This run uses the ASAP7 PDK with modified .lib files. The gates' delay, capacitance and power values were changed, so the results differ from those of the original ASAP7. The other PDK files (.lef, .gds, wire RC) are unchanged.

`config.mk`:
```
export PLATFORM = asap7
export DESIGN_NAME = word_serial_tx
export DESIGN_NICKNAME = d
export VERILOG_FILES = /design/src/rtl/word_serial_tx_pkg.sv /design/src/rtl/word_serial_tx_bit_timer.sv /design/src/rtl/word_serial_tx.sv
export SDC_FILE = /design/constraint.sdc
export NUM_CORES = 1
export LEC_CHECK = 0
export ABC_CLOCK_PERIOD_IN_PS = 390
export BUFFER_PORTS_ARGS = -buffer_cell BUFx2_ASAP7_75t_R
export CAP_MARGIN = 20
export CELL_PAD_IN_SITES_DETAIL_PLACEMENT = 1
export CELL_PAD_IN_SITES_GLOBAL_PLACEMENT = 1
export CORE_ASPECT_RATIO = 1.5
export CORE_MARGIN = 2
export CORE_UTILIZATION = 30
export CORNER = WC
export DETAILED_ROUTE_END_ITERATION = 7
export GPL_ROUTABILITY_DRIVEN = 0
export MAX_ROUTING_LAYER = M5
export PLACE_DENSITY = 0.59
export SETUP_SLACK_MARGIN = 20.0
export SYNTH_ARGS = -nofsm -noshare
export SYNTH_HDL_FRONTEND = slang
export SYNTH_SLANG_ARGS = --single-unit
export WC_NLDM_LIB_FILES = /design/modified/asap7sc7p5t_AO_RVT_SS_nldm_211120.lib /design/modified/asap7sc7p5t_INVBUF_RVT_SS_nldm_220122.lib /design/modified/asap7sc7p5t_OA_RVT_SS_nldm_211120.lib /design/modified/asap7sc7p5t_SIMPLE_RVT_SS_nldm_211120.lib /design/modified/asap7sc7p5t_SEQ_RVT_SS_nldm_220123.lib
```
`constraint.sdc`:
```
# times in ps, capacitances in fF
create_clock -name clk -period 390 [get_ports clk]
set_clock_uncertainty 15 [all_clocks]
set_input_delay 19.5 -clock clk [delete_from_list [all_inputs] [get_ports clk]]
set_output_delay 19.5 -clock clk [all_outputs]
set_load 1 [all_outputs]
```
`src/rtl/word_serial_tx_pkg.sv`:
```
// rtl/word_serial_tx_pkg.sv - shared state encoding and line constants for word_serial_tx
package word_serial_tx_pkg;

    localparam int WST_DATA_W = 18;
    localparam logic IDLE_LEVEL = 1'b1;

    typedef enum logic [2:0] {
        IDLE   = 3'd0,
        START  = 3'd1,
        DATA   = 3'd2,
        PARITY = 3'd3,
        STOP   = 3'd4
    } state_t;

endpackage

```
`src/rtl/word_serial_tx_bit_timer.sv`:
```
// rtl/word_serial_tx_bit_timer.sv - per-bit cycle timer, ticks on the last cycle of each bit
module word_serial_tx_bit_timer #(
    parameter int CLKS_PER_BIT = 4
) (
    input  logic clk,
    input  logic rst,
    input  logic clear,
    output logic tick
);

    localparam int CNT_W = $clog2(CLKS_PER_BIT);
    localparam logic [CNT_W-1:0] LAST = CNT_W'(CLKS_PER_BIT - 1);

    logic [CNT_W-1:0] cnt;

    assign tick = (cnt == LAST);

    always_ff @(posedge clk) begin
        if (rst || clear || tick) begin
            cnt <= '0;
        end else begin
            cnt <= cnt + CNT_W'(1);
        end
    end

endmodule

```
`src/rtl/word_serial_tx.sv`:
```
// rtl/word_serial_tx.sv - parallel-to-serial word transmitter with start, LSB-first data, even parity, stop
module word_serial_tx
    import word_serial_tx_pkg::*;
#(
    parameter int DATA_W       = WST_DATA_W,
    parameter int CLKS_PER_BIT = 4,
    parameter int PARITY_EN    = 1
) (
    input  logic              clk,
    input  logic              rst,
    input  logic              in_valid,
    input  logic [DATA_W-1:0] in_data,
    output logic              in_ready,
    output logic              tx,
    output logic              busy,
    output logic              done
);

    localparam int CNT_W = $clog2(DATA_W + 1);
    localparam logic [CNT_W-1:0] LAST_BIT = CNT_W'(DATA_W - 1);

    state_t            state;
    logic [DATA_W-1:0] shift;
    logic [CNT_W-1:0]  bit_cnt;
    logic              parity;
    logic              tick;

    // Holding the timer cleared in IDLE makes every frame start from count 0.
    word_serial_tx_bit_timer #(
        .CLKS_PER_BIT(CLKS_PER_BIT)
    ) u_bit_timer (
        .clk  (clk),
        .rst  (rst),
        .clear(state == IDLE),
        .tick (tick)
    );

    always_ff @(posedge clk) begin
        if (rst) begin
            state    <= IDLE;
            shift    <= '0;
            bit_cnt  <= '0;
            parity   <= 1'b0;
            tx       <= IDLE_LEVEL;
            in_ready <= 1'b1;
            busy     <= 1'b0;
            done     <= 1'b0;
        end else begin
            done <= 1'b0;
            case (state)
                IDLE: begin
                    if (in_valid && in_ready) begin
                        shift    <= in_data;
                        parity   <= ^in_data;
                        state    <= START;
                        tx       <= 1'b0;
                        in_ready <= 1'b0;
                        busy     <= 1'b1;
                    end
                end
                START: begin
                    if (tick) begin
                        state   <= DATA;
                        bit_cnt <= '0;
                        tx      <= shift[0];
                    end
                end
                DATA: begin
                    if (tick) begin
                        if (bit_cnt == LAST_BIT) begin
                            if (PARITY_EN != 0) begin
                                state <= PARITY;
                                tx    <= parity;
                            end else begin
                                state <= STOP;
                                tx    <= IDLE_LEVEL;
                            end
                        end else begin
                            // tx is registered, so it takes the bit that becomes shift[0].
                            shift   <= shift >> 1;
                            bit_cnt <= bit_cnt + CNT_W'(1);
                            tx      <= shift[1];
                        end
                    end
                end
                PARITY: begin
                    if (tick) begin
                        state <= STOP;
                        tx    <= IDLE_LEVEL;
                    end
                end
                STOP: begin
                    if (tick) begin
                        state    <= IDLE;
                        tx       <= IDLE_LEVEL;
                        in_ready <= 1'b1;
                        busy     <= 1'b0;
                        done     <= 1'b1;
                    end
                end
                default: begin
                    state    <= IDLE;
                    tx       <= IDLE_LEVEL;
                    in_ready <= 1'b1;
                    busy     <= 1'b0;
                end
            endcase
        end
    end

endmodule
```
`asap7_excerpts/config.mk`:
```
# Some lines of asap7/config.mk
# A value set with ?= is a default, which the design's own settings replace.
export DONT_USE_CELLS          = *x1p*_ASAP7* *xp*_ASAP7*
export DONT_USE_CELLS          += SDF* ICG*
export MIN_ROUTING_LAYER       ?= M2
export MIN_CLK_ROUTING_LAYER   ?= M4
export MAX_ROUTING_LAYER       ?= M7
```
`asap7_excerpts/tech.lef`:
```
# Some lines of asap7/lef/asap7_tech_1x_201209.lef
LAYER M1
  TYPE ROUTING ;
  DIRECTION VERTICAL ;
  PITCH 0.036 ;
  WIDTH 0.018 ;
END M1
LAYER M2
  TYPE ROUTING ;
  DIRECTION HORIZONTAL ;
  WIDTH 0.018 ;
  PITCH 0.045 0.036 ;
END M2
LAYER M3
  TYPE ROUTING ;
  DIRECTION VERTICAL ;
  PITCH 0.036 ;
  WIDTH 0.018 ;
END M3
LAYER M4
  TYPE ROUTING ;
  DIRECTION HORIZONTAL ;
  PITCH 0.048 ;
  WIDTH 0.024 ;
END M4
LAYER M5
  TYPE ROUTING ;
  DIRECTION VERTICAL ;
  PITCH 0.048 ;
  WIDTH 0.024 ;
END M5
LAYER M6
  TYPE ROUTING ;
  DIRECTION HORIZONTAL ;
  PITCH 0.064 ;
  WIDTH 0.032 ;
END M6
LAYER M7
  TYPE ROUTING ;
  DIRECTION VERTICAL ;
  PITCH 0.064 ;
  WIDTH 0.032 ;
  TYPE ROUTING ;
  DIRECTION VERTICAL ;
END M7
# Some lines of asap7/lef/asap7sc7p5t_28_R_1x_220121a.lef
SITE asap7sc7p5t
  CLASS CORE ;
  SIZE 0.054 BY 0.270 ;
END asap7sc7p5t
```
`asap7_excerpts/setRC.tcl`:
```
# Some lines of asap7/setRC.tcl
# Resistance in kohm and capacitance in fF, per um of wire. Final timing uses extracted values instead.
set_layer_rc -layer M2 -resistance 4.62311E-02 -capacitance 1.84542E-01
set_layer_rc -layer M3 -resistance 3.63251E-02 -capacitance 1.53955E-01
set_layer_rc -layer M4 -resistance 2.03083E-02 -capacitance 1.89434E-01
set_layer_rc -layer M5 -resistance 1.93005E-02 -capacitance 1.71593E-01
set_layer_rc -layer M6 -resistance 1.18619E-02 -capacitance 1.76146E-01
set_layer_rc -layer M7 -resistance 1.25311E-02 -capacitance 1.47030E-01
set_wire_rc -signal -resistance 3.23151E-02 -capacitance 1.73323E-01
set_wire_rc -clock -resistance 5.13971E-02 -capacitance 1.44549E-01
```
`asap7_excerpts/modified/cells.lib`:
```
/* modified .lib: these are not the original PDK's values */
/* An excerpt, not the whole library; the values are the modified ones that the flow read. Cells:
   for some kinds of gate, the type with the most instances after synthesis. It also covers part of
   the worst setup path after layout. Some of that path's arcs have their delay table, with only the
   index points near the path's slews and loads. Of an arc's conditions, only those that set its
   delay on the path are kept. The other tables are samples, cut to their first index points. Units
   and nominal conditions, the same in each file, are given once. Other cells, attributes and tables
   are omitted. */
/* /design/modified/asap7sc7p5t_AO_RVT_SS_nldm_211120.lib (modified) */
library (asap7sc7p5t_AO_RVT_SS_nldm_211120) {
  delay_model : table_lookup;
  capacitive_load_unit (1,ff);
  leakage_power_unit : "1pW";
  time_unit : "1ps";
  voltage_unit : "1V";
  nom_voltage : 0.63;
  lu_table_template (delay_template_7x7_x1) {
    variable_1 : input_net_transition;
    variable_2 : total_output_net_capacitance;
  }
  cell (AO21x1_ASAP7_75t_R) {
    area : 0.08748;
    leakage_power () {
      value : 1994.46;
    }
    pin (Y) {
      direction : output;
      function : "(A1 * A2) + (B)";
      max_capacitance : 46.08;
    }
    pin (A1) {
      direction : input;
      capacitance : 0.596827;
    }
    pin (A2) {
      direction : input;
      capacitance : 0.612772;
    }
    pin (B) {
      direction : input;
      capacitance : 0.613804;
    }
  }
  cell (AO22x2_ASAP7_75t_R) {
    area : 0.1458;
    pin (Y) {
      direction : output;
      function : "(A1 * A2) + (B1 * B2)";
      max_capacitance : 92.16;
      timing () {
        related_pin : "A2";
        timing_sense : positive_unate;
        timing_type : combinational;
        when : "(A1 * !B1 * B2)";
        cell_fall (delay_template_7x7_x1) {
          index_1 ("10, 20");
          index_2 ("2.88, 5.76");
          values ( \
            "37.633, 44.8241", \
            "39.6257, 46.819" \
          );
        }
      }
    }
    pin (A1) {
      direction : input;
      capacitance : 0.546167;
    }
    pin (A2) {
      direction : input;
      capacitance : 0.599474;
    }
    pin (B1) {
      direction : input;
      capacitance : 0.585008;
    }
    pin (B2) {
      direction : input;
      capacitance : 0.630473;
    }
  }
}
/* /design/modified/asap7sc7p5t_INVBUF_RVT_SS_nldm_220122.lib (modified) */
library (asap7sc7p5t_INVBUF_RVT_SS_nldm_211120) {
  lu_table_template (delay_template_7x7_x1) {
    variable_1 : input_net_transition;
    variable_2 : total_output_net_capacitance;
  }
  power_lut_template (power_template_7x7_x1) {
    variable_1 : input_transition_time;
    variable_2 : total_output_net_capacitance;
  }
  cell (BUFx6f_ASAP7_75t_R) {
    area : 0.1458;
    leakage_power () {
      value : 8712.87;
    }
    pin (Y) {
      direction : output;
      function : "A";
      max_capacitance : 184.32;
      timing () {
        related_pin : "A";
        timing_sense : positive_unate;
        timing_type : combinational;
        cell_fall (delay_template_7x7_x1) {
          index_1 ("20, 40");
          index_2 ("5.76, 11.52, 23.04");
          values ( \
            "31.5487, 37.0813, 46.8766", \
            "38.3143, 43.818, 53.5783" \
          );
        }
      }
      internal_power () {
        related_pin : "A";
        rise_power (power_template_7x7_x1) {
          index_1 ("5, 10");
          index_2 ("2.88, 5.76, 11.52");
          values ( \
            "0.350132, 0.365034, 0.378964", \
            "0.346032, 0.360632, 0.374741" \
          );
        }
      }
    }
    pin (A) {
      direction : input;
      capacitance : 0.951354;
    }
  }
  cell (INVx1_ASAP7_75t_R) {
    area : 0.04374;
    leakage_power () {
      value : 1357.74;
    }
    pin (Y) {
      direction : output;
      function : "!A";
      max_capacitance : 46.08;
    }
    pin (A) {
      direction : input;
      capacitance : 0.659793;
    }
  }
  cell (INVx3_ASAP7_75t_R) {
    area : 0.0729;
    pin (Y) {
      direction : output;
      function : "!A";
      max_capacitance : 92.16;
      timing () {
        related_pin : "A";
        timing_sense : negative_unate;
        timing_type : combinational;
        cell_fall (delay_template_7x7_x1) {
          index_1 ("20, 40, 80, 160");
          index_2 ("1.44, 2.88, 5.76");
          values ( \
            "10.9965, 14.0992, 18.9279", \
            "14.6625, 19.1271, 25.7007", \
            "19.5926, 25.7654, 35.2934", \
            "26.3114, 34.918, 48.2635" \
          );
        }
      }
    }
    pin (A) {
      direction : input;
      capacitance : 1.87207;
    }
  }
}
/* /design/modified/asap7sc7p5t_OA_RVT_SS_nldm_211120.lib (modified) */
library (asap7sc7p5t_OA_RVT_SS_nldm_211120) {
  lu_table_template (delay_template_7x7_x1) {
    variable_1 : input_net_transition;
    variable_2 : total_output_net_capacitance;
  }
  cell (OA211x2_ASAP7_75t_R) {
    area : 0.11664;
    leakage_power () {
      value : 2873.24;
    }
    pin (Y) {
      direction : output;
      function : "(A1 * B * C) + (A2 * B * C)";
      max_capacitance : 92.16;
      timing () {
        related_pin : "B";
        timing_sense : positive_unate;
        timing_type : combinational;
        when : "(A1 * !A2 * C)";
        cell_rise (delay_template_7x7_x1) {
          index_1 ("5, 10, 20");
          index_2 ("1.44, 2.88");
          values ( \
            "41.5808, 48.5307", \
            "43.0771, 50.0561", \
            "45.9046, 52.8765" \
          );
        }
      }
    }
    pin (A1) {
      direction : input;
      capacitance : 0.38464;
    }
    pin (A2) {
      direction : input;
      capacitance : 0.409193;
    }
    pin (B) {
      direction : input;
      capacitance : 0.310201;
    }
    pin (C) {
      direction : input;
      capacitance : 0.318883;
    }
  }
}
/* /design/modified/asap7sc7p5t_SIMPLE_RVT_SS_nldm_211120.lib (modified) */
library (asap7sc7p5t_SIMPLE_RVT_SS_nldm_211120) {
  lu_table_template (delay_template_7x7_x1) {
    variable_1 : input_net_transition;
    variable_2 : total_output_net_capacitance;
  }
  power_lut_template (power_template_7x7_x1) {
    variable_1 : input_transition_time;
    variable_2 : total_output_net_capacitance;
  }
  cell (AND3x1_ASAP7_75t_R) {
    area : 0.08748;
    leakage_power () {
      value : 3060.83;
    }
    pin (Y) {
      direction : output;
      function : "(A * B * C)";
      max_capacitance : 46.08;
      timing () {
        related_pin : "A";
        timing_sense : positive_unate;
        timing_type : combinational;
        cell_rise (delay_template_7x7_x1) {
          index_1 ("5, 10, 20");
          index_2 ("0.72, 1.44, 2.88");
          values ( \
            "41.7483, 49.3429, 62.5184", \
            "43.3241, 50.874, 64.0872", \
            "46.9364, 54.5084, 67.7124" \
          );
        }
      }
    }
    pin (A) {
      direction : input;
      capacitance : 0.515748;
    }
    pin (B) {
      direction : input;
      capacitance : 0.480465;
    }
    pin (C) {
      direction : input;
      capacitance : 0.479722;
    }
  }
  cell (NAND2x1_ASAP7_75t_R) {
    area : 0.08748;
    leakage_power () {
      value : 1784.83;
    }
    pin (Y) {
      direction : output;
      function : "(!A) + (!B)";
      max_capacitance : 46.08;
      timing () {
        related_pin : "B";
        timing_sense : negative_unate;
        timing_type : combinational;
        cell_rise (delay_template_7x7_x1) {
          index_1 ("10, 20, 40, 80");
          index_2 ("0.72, 1.44, 2.88");
          values ( \
            "9.77277, 13.2393, 19.854", \
            "12.2836, 15.6238, 22.3068", \
            "16.1738, 20.5714, 27.4557", \
            "21.5412, 27.5185, 36.8378" \
          );
        }
      }
    }
    pin (A) {
      direction : input;
      capacitance : 0.758417;
    }
    pin (B) {
      direction : input;
      capacitance : 0.758044;
    }
  }
  cell (NOR2x1_ASAP7_75t_R) {
    area : 0.08748;
    leakage_power () {
      value : 2853.84;
    }
    pin (Y) {
      direction : output;
      function : "(!A * !B)";
      max_capacitance : 46.08;
      timing () {
        related_pin : "A";
        timing_sense : negative_unate;
        timing_type : combinational;
        cell_rise (delay_template_7x7_x1) {
          index_1 ("5, 10, 20");
          index_2 ("0.72, 1.44");
          values ( \
            "12.4108, 16.5494", \
            "13.8634, 18.0326", \
            "16.378, 20.5784" \
          );
        }
      }
    }
    pin (A) {
      direction : input;
      capacitance : 0.817978;
    }
    pin (B) {
      direction : input;
      capacitance : 0.831419;
    }
  }
  cell (OR3x1_ASAP7_75t_R) {
    area : 0.08748;
    leakage_power () {
      value : 1345.95;
    }
    pin (Y) {
      direction : output;
      function : "(A) + (B) + (C)";
      max_capacitance : 46.08;
      timing () {
        related_pin : "A";
        timing_sense : positive_unate;
        timing_type : combinational;
        cell_fall (delay_template_7x7_x1) {
          index_1 ("20, 40, 80");
          index_2 ("2.88, 5.76");
          values ( \
            "52.5725, 66.688", \
            "57.5909, 71.7032", \
            "66.7674, 81.0325" \
          );
        }
      }
    }
    pin (A) {
      direction : input;
      capacitance : 0.571146;
    }
    pin (B) {
      direction : input;
      capacitance : 0.531339;
    }
    pin (C) {
      direction : input;
      capacitance : 0.531881;
    }
  }
  cell (XNOR2x2_ASAP7_75t_R) {
    area : 0.16038;
    leakage_power () {
      value : 4067.15;
    }
    pin (Y) {
      direction : output;
      function : "(A * B) + (!A * !B)";
      max_capacitance : 92.16;
      timing () {
        related_pin : "A";
        timing_sense : positive_unate;
        timing_type : combinational;
        when : "B";
        cell_rise (delay_template_7x7_x1) {
          index_1 ("5, 10, 20");
          index_2 ("1.44, 2.88, 5.76");
          values ( \
            "27.7143, 32.829, 41.6662", \
            "28.8644, 33.9809, 42.8191", \
            "31.1313, 36.2384, 45.0793" \
          );
        }
      }
      internal_power () {
        related_pin : "B";
        when : "!A";
        rise_power (power_template_7x7_x1) {
          index_1 ("5, 10");
          index_2 ("1.44, 2.88, 5.76");
          values ( \
            "0.413701, 0.419603, 0.425317", \
            "0.409915, 0.415693, 0.421429" \
          );
        }
      }
    }
    pin (A) {
      direction : input;
      capacitance : 1.00143;
    }
    pin (B) {
      direction : input;
      capacitance : 0.953258;
    }
  }
}
/* /design/modified/asap7sc7p5t_SEQ_RVT_SS_nldm_220123.lib (modified) */
library (asap7sc7p5t_SEQ_RVT_SS_nldm_220123) {
  lu_table_template (delay_template_7x7) {
    variable_1 : input_net_transition;
    variable_2 : total_output_net_capacitance;
  }
  power_lut_template (passive_power_template_7x1) {
    variable_1 : input_transition_time;
  }
  cell (DFFHQNx1_ASAP7_75t_R) {
    area : 0.2916;
    leakage_power () {
      value : 3179.72;
    }
    pin (QN) {
      direction : output;
      function : "IQN";
      max_capacitance : 46.08;
      timing () {
        related_pin : "CLK";
        timing_sense : non_unate;
        timing_type : rising_edge;
        cell_rise (delay_template_7x7) {
          index_1 ("10, 20, 40");
          index_2 ("2.88, 5.76");
          values ( \
            "78.1349, 96.2873", \
            "81.2916, 99.4513", \
            "87.1378, 105.294" \
          );
        }
      }
    }
    pin (CLK) {
      direction : input;
      capacitance : 0.509167;
      internal_power () {
        when : "(!D * !QN)";
        fall_power (passive_power_template_7x1) {
          index_1 ("5, 10");
          values ( \
            "0.537049, 0.534547" \
          );
        }
      }
    }
    pin (D) {
      direction : input;
      capacitance : 0.598188;
    }
    ff (IQN,IQNN) {
      clocked_on : "CLK";
      next_state : "!D";
    }
  }
}
```
The following results are with the modified .lib, not the original.
Use of the excerpt's cells after synthesis:

Instances and area
* DFFHQNx1: count 33, area 9.623 µm²
* NAND2x1: count 23, area 2.012 µm²
* AO21x1: count 22, area 1.925 µm²
* NOR2x1: count 21, area 1.837 µm²
* BUFx6f: count 19, area 2.770 µm²
* OA211x2: count 19, area 2.216 µm²
* XNOR2x2: count 18, area 2.887 µm²
* INVx1: count 14, area 0.612 µm²
* AND3x1: count 8, area 0.700 µm²
* OR3x1: count 8, area 0.700 µm²
* AO22x2: count 1, area 0.146 µm²
* types not in the excerpt (19): count 44, area 5.161 µm²
* all cells: count 230, area 30.589 µm²

Cell delays on the worst setup path of the routed design:

Extracted parasitics: loads include the wires, and delays are computed at the effective capacitance, not at the whole load.

* path kind: register to register
* clock arrival at the launching flip-flop: 77.6 ps

Arc by arc
* DFFHQNx1: pins CLK to QN, edges rise to rise, input wire delay 0.0 ps, input slew 33.8 ps, fanout 4, output load 4.92 fF, cell delay 98.1 ps
* INVx3: pins A to Y, edges rise to fall, input wire delay 0.3 ps, input slew 76.5 ps, fanout 2, output load 1.45 fF, cell delay 19.2 ps
* OR3x1: pins A to Y, edges fall to fall, input wire delay 0.1 ps, input slew 20.6 ps, fanout 4, output load 3.33 fF, cell delay 54.8 ps
* OR2x2: pins A to Y, edges fall to fall, input wire delay 0.2 ps, input slew 42.0 ps, fanout 2, output load 1.65 fF, cell delay 41.3 ps
* AO22x2: pins A2 to Y, edges fall to fall, input wire delay 0.2 ps, input slew 17.2 ps, fanout 5, output load 5.22 fF, cell delay 44.4 ps
* BUFx6f: pins A to Y, edges fall to fall, input wire delay 1.0 ps, input slew 31.9 ps, fanout 8, output load 7.62 fF, cell delay 37.0 ps
* NAND2x1: pins B to Y, edges fall to rise, input wire delay 1.0 ps, input slew 20.9 ps, fanout 1, output load 0.35 fF, cell delay 10.7 ps
* OA211x2: pins B to Y, edges rise to rise, input wire delay 0.0 ps, input slew 15.4 ps, fanout 1, output load 0.93 fF, cell delay 42.1 ps

* arrival time: 428.0 ps
* data required time: 436.1 ps
* slack: 8.1 ps

The following results are with the modified .lib, not the original.
==> run_results.csv <==
group,metric,value,unit
timing,final-hold-violation-count,0,
timing,tightest_slew,116.2,ps
critical_path,critPathKind,"reg -> reg",
timing,period_needed,381.9,ps
global_route,grt_max_degree,35,
floorplanning,die_area,200.4,um2
power,ir_drop,0.001316,V
synthesis,synth_xor_area_frac,0.1106,
detailed_routing,wl_m3,282,um
detailed_routing,wl_m2,214,um
cts,cts_max_level,2,
cts,clk_latency,78,ps
finish,fin_nets,289,
timing,maxSlewHeadroom,0.6367,
floorplanning,die_w,12.24,um
run_status,status,"completed",
synthesis,yosys.area_share.simple,0.2245,
synthesis,synth_top_area_frac,0.3146,
power,p_leak,596.4,nW
timing,maxSlewViolCount,0,
detailed_routing,dr.pass1.iters,4,
critical_path,cp-start-kind,"register",
critical_path,reg2reg_depth,7,
detailed_routing,drt_iter0_drc,68,
synthesis,synth_cell_types,30,
cts,clk_pin_slew,34,ps
cts,cts.sinks,33,
finish,fillers,600,
critical_path,crit_fanout,8,
finish,areaGrowthSynthToFinish,14.35,%
floorplanning,num_rows,45,
critical_path,r2r-end,"shift[9]$_SDFFE_PP0P_",
synthesis,avgSynthCellArea,0.1330,um2
critical_path,cp-end-kind,"register",
detailed_routing,drc,0,
placement,port-buffer-count,24,
critical_path,ff2ff_setup_slack,8,ps
detailed_routing,vias_per_cell,5.393,
placement,hpwl,416.8,um
critical_path,startpoint,"state[0]$_SDFFE_PP0P_",
timing,setup_violations,0,
critical_path,cp-endpoint,"shift[9]$_SDFFE_PP0P_",
cts,cts_buffers,5,
timing,rsz0062_at_grt,"yes",
detailed_routing,dr_wl_m4,39,um
synthesis,synth_comb_area_leader,"simple AND/OR/NAND/NOR gates",
synthesis,synth_compound_area_frac,0.1797,
critical_path,cp.required,436,ps
synthesis,synth_area_leaders,"DFFHQNx1 31%, XNOR2x2 9.4%, BUFx6f 9.1%, OA211x2 7.2%, NAND2x1 6.6%",
worst_hold_path,hold_path.class,"in -> reg",
floorplanning,pin_count,25,
detailed_routing,wirelength,569,um
synthesis,synth.largest_area_cell,"DFFHQNx1",
floorplanning,die_height,16.37,um
finish,antenna_cells,0,
synthesis,yosys_warnings,1,
detailed_routing,num_vias,1936,
detailed_routing,wl_per_cell,1.585,um
critical_path,rr_startpoint,"state[0]$_SDFFE_PP0P_",
synthesis,synth_nets,251,
timing,fin_setup_tns,0,ps
global_route,grt_use_total,0.04694,
cts,clock-root-buffer,"BUFx4",
flow_run,maxCapViolations,0,
synthesis,synthAdderAreaFrac,0,
synthesis,seq_area_frac_synth,0.3146,
cts,cts_tree,"built",
floorplanning,initial_core_util,0.3088,
global_route,overflow,0,
synthesis,ys_ff_latch,33,
global_route,grt_pass1_vias,1924,
global_route,grt_pass1_wl,909,um
power,total_power,0.2141,mW
cts,cts_buffer_depth,2,
timing,fmax,2618,MHz
timing,fin_crit_sh,0.9793,
finish,drive_gt1_frac,0.4833,
synthesis,netlist_instances,230,
detailed_routing,antenna_left,0,
power,cellPowerDensity,6120,nW/um2
finish,fin_area,34.98,um2
critical_path,cp.arrival,428,ps
synthesis,netlist_area,30.59,um2
placement,dpl-instance-area,32.38,um2
floorplanning,coreArea,99.07,um2
[state kept, by name, summed over array words and instances, names as in the netlist]
register         flops
shift               18
u_bit_timer.cnt      2
in_ready             1
done                 1
busy                 1
parity               1
tx                   1
bit_cnt              5
state                3
[layout by cell type (no fill, tap or decap), drive strengths merged, types with 3 or more instances in the layout]
master  count
OR3         8
AND2        6
XNOR2      19
DFFHQN     33
OA21        5
OR4         3
INV        18
BUF        68
AO21       22
AND3        8
NOR2       21
OA211      19
AOI21       3
OR2         4
NAND2      23
[metrics by stage]
step / hold WS (ps) / util / instances / worst slack [ps]
finish: 5.903 / 0.3531 / 359 / 8.077
global route: 2.786 / 0.3531 / 359 / -1.169
CTS: 3.672 / 0.3454 / 351 / 10.59
detailed placement: 51.89 / 0.3269 / 331 / 8.272
global placement: 52.49 / 0.3269 / 331 / 12.65
floorplan: 39.73 / - / 230 / -26.17
[where the power goes]
part           internal [mW]  switching (mW)  leakage [nW]  total, mW
sequential             0.104         0.00432          91.3      0.108
combinational         0.0361          0.0192           487     0.0558
clock                 0.0203          0.0300          17.6     0.0502
total                  0.160          0.0535           596      0.214
[worst min-delay path by stage]
| stage | to | cells after the start | slack [ps] | startpoint |
|---|---|---|---|---|
| 3_5_place_dp | state[2]$_SDFFE_PP0P_ | 2 | 52 | rst |
| 4_1_cts | shift[2]$_SDFFE_PP0P_ | 3 | 4 | in_data[2] |
| 6_report | shift[12]$_SDFFE_PP0P_ | 3 | 6 | in_data[12] |
| 5_1_grt | shift[14]$_SDFFE_PP0P_ | 3 | 3 | in_data[14] |
| 3_3_place_gp | state[2]$_SDFFE_PP0P_ | 2 | 52 | rst |
| 2_1_floorplan | state[2]$_SDFFE_PP0P_ | 2 | 40 | rst |
[final cells by class]
type | instances | area, um2 | area share
timing repair buffer | 62 | 5.190 | 0.1484
inverter | 16 | 0.7873 | 0.02251
sequential | 33 | 9.623 | 0.2751
multi-input combinational | 150 | 16.04 | 0.4585
clock buffer | 6 | 0.5978 | 0.01709
clock inverter | 2 | 0.1166 | 0.003335
tap | 90 | 2.624 | 0.07503
[metal layers]
| metal | up-vias | global-route usage | part of all wire |
|---|---|---|---|
| M7 | - | - | 0 |
| M3 | 47 | 0.07284 | 0.50 |
| M5 | 0 | 0.01968 | 0.058 |
| M6 | 0 | - | 0 |
| M2 | 1055 | 0.06658 | 0.38 |
| M1 | 819 | - | - |
| M4 | 15 | 0.01724 | 0.069 |
[worst max-delay path, stage by stage (launching register included)]
cell	delay, ps
DFFHQNx1	98
INVx3	19
OR3x1	55
OR2x2	41
AO22x2	44
BUFx6f	37
NAND2x1	11
OA211x2	42
[kinds of logic after synthesis]
| logic type | count (synthesis) |
|---|---|
| simple gates | 76 |
| compound gates | 53 |
| xor+xnor | 21 |
| flops | 33 |
| buf+inv | 47 |
[Yosys cell counts]
library cell and n:
AND2x2 5, AND2x4 1, AND3x1 8, AND4x1 1
AND5x1 1, AO21x1 22, AO22x2 1, AO32x1 1
AOI21x1 3, BUFx12f 4, BUFx2 6, BUFx3 1
BUFx4f 1, BUFx6f 19, DFFHQNx1 33, INVx1 14
INVx2 1, INVx4 1, NAND2x1 23, NOR2x1 21
NOR3x1 1, OA211x2 19, OA21x2 5, OAI21x1 2
OR2x2 4, OR3x1 8, OR4x1 3, XNOR2x1 1
XNOR2x2 18, XOR2x2 2
[timing repair]
| item | CTS | global route |
|---|---|---|
| gates resized for setup | 7 | 1 |
| endpoints found under the hold margin | 8 | 0 |
| setup buffers | 6 | 8 |
| endpoints found under the setup margin | 20 | 23 |
| hold buffers | 5 | 0 |
| cloned | 1 | 0 |
| pin swaps | 5 | 8 |
No activity file was read; power rests on OpenSTA's default activity.
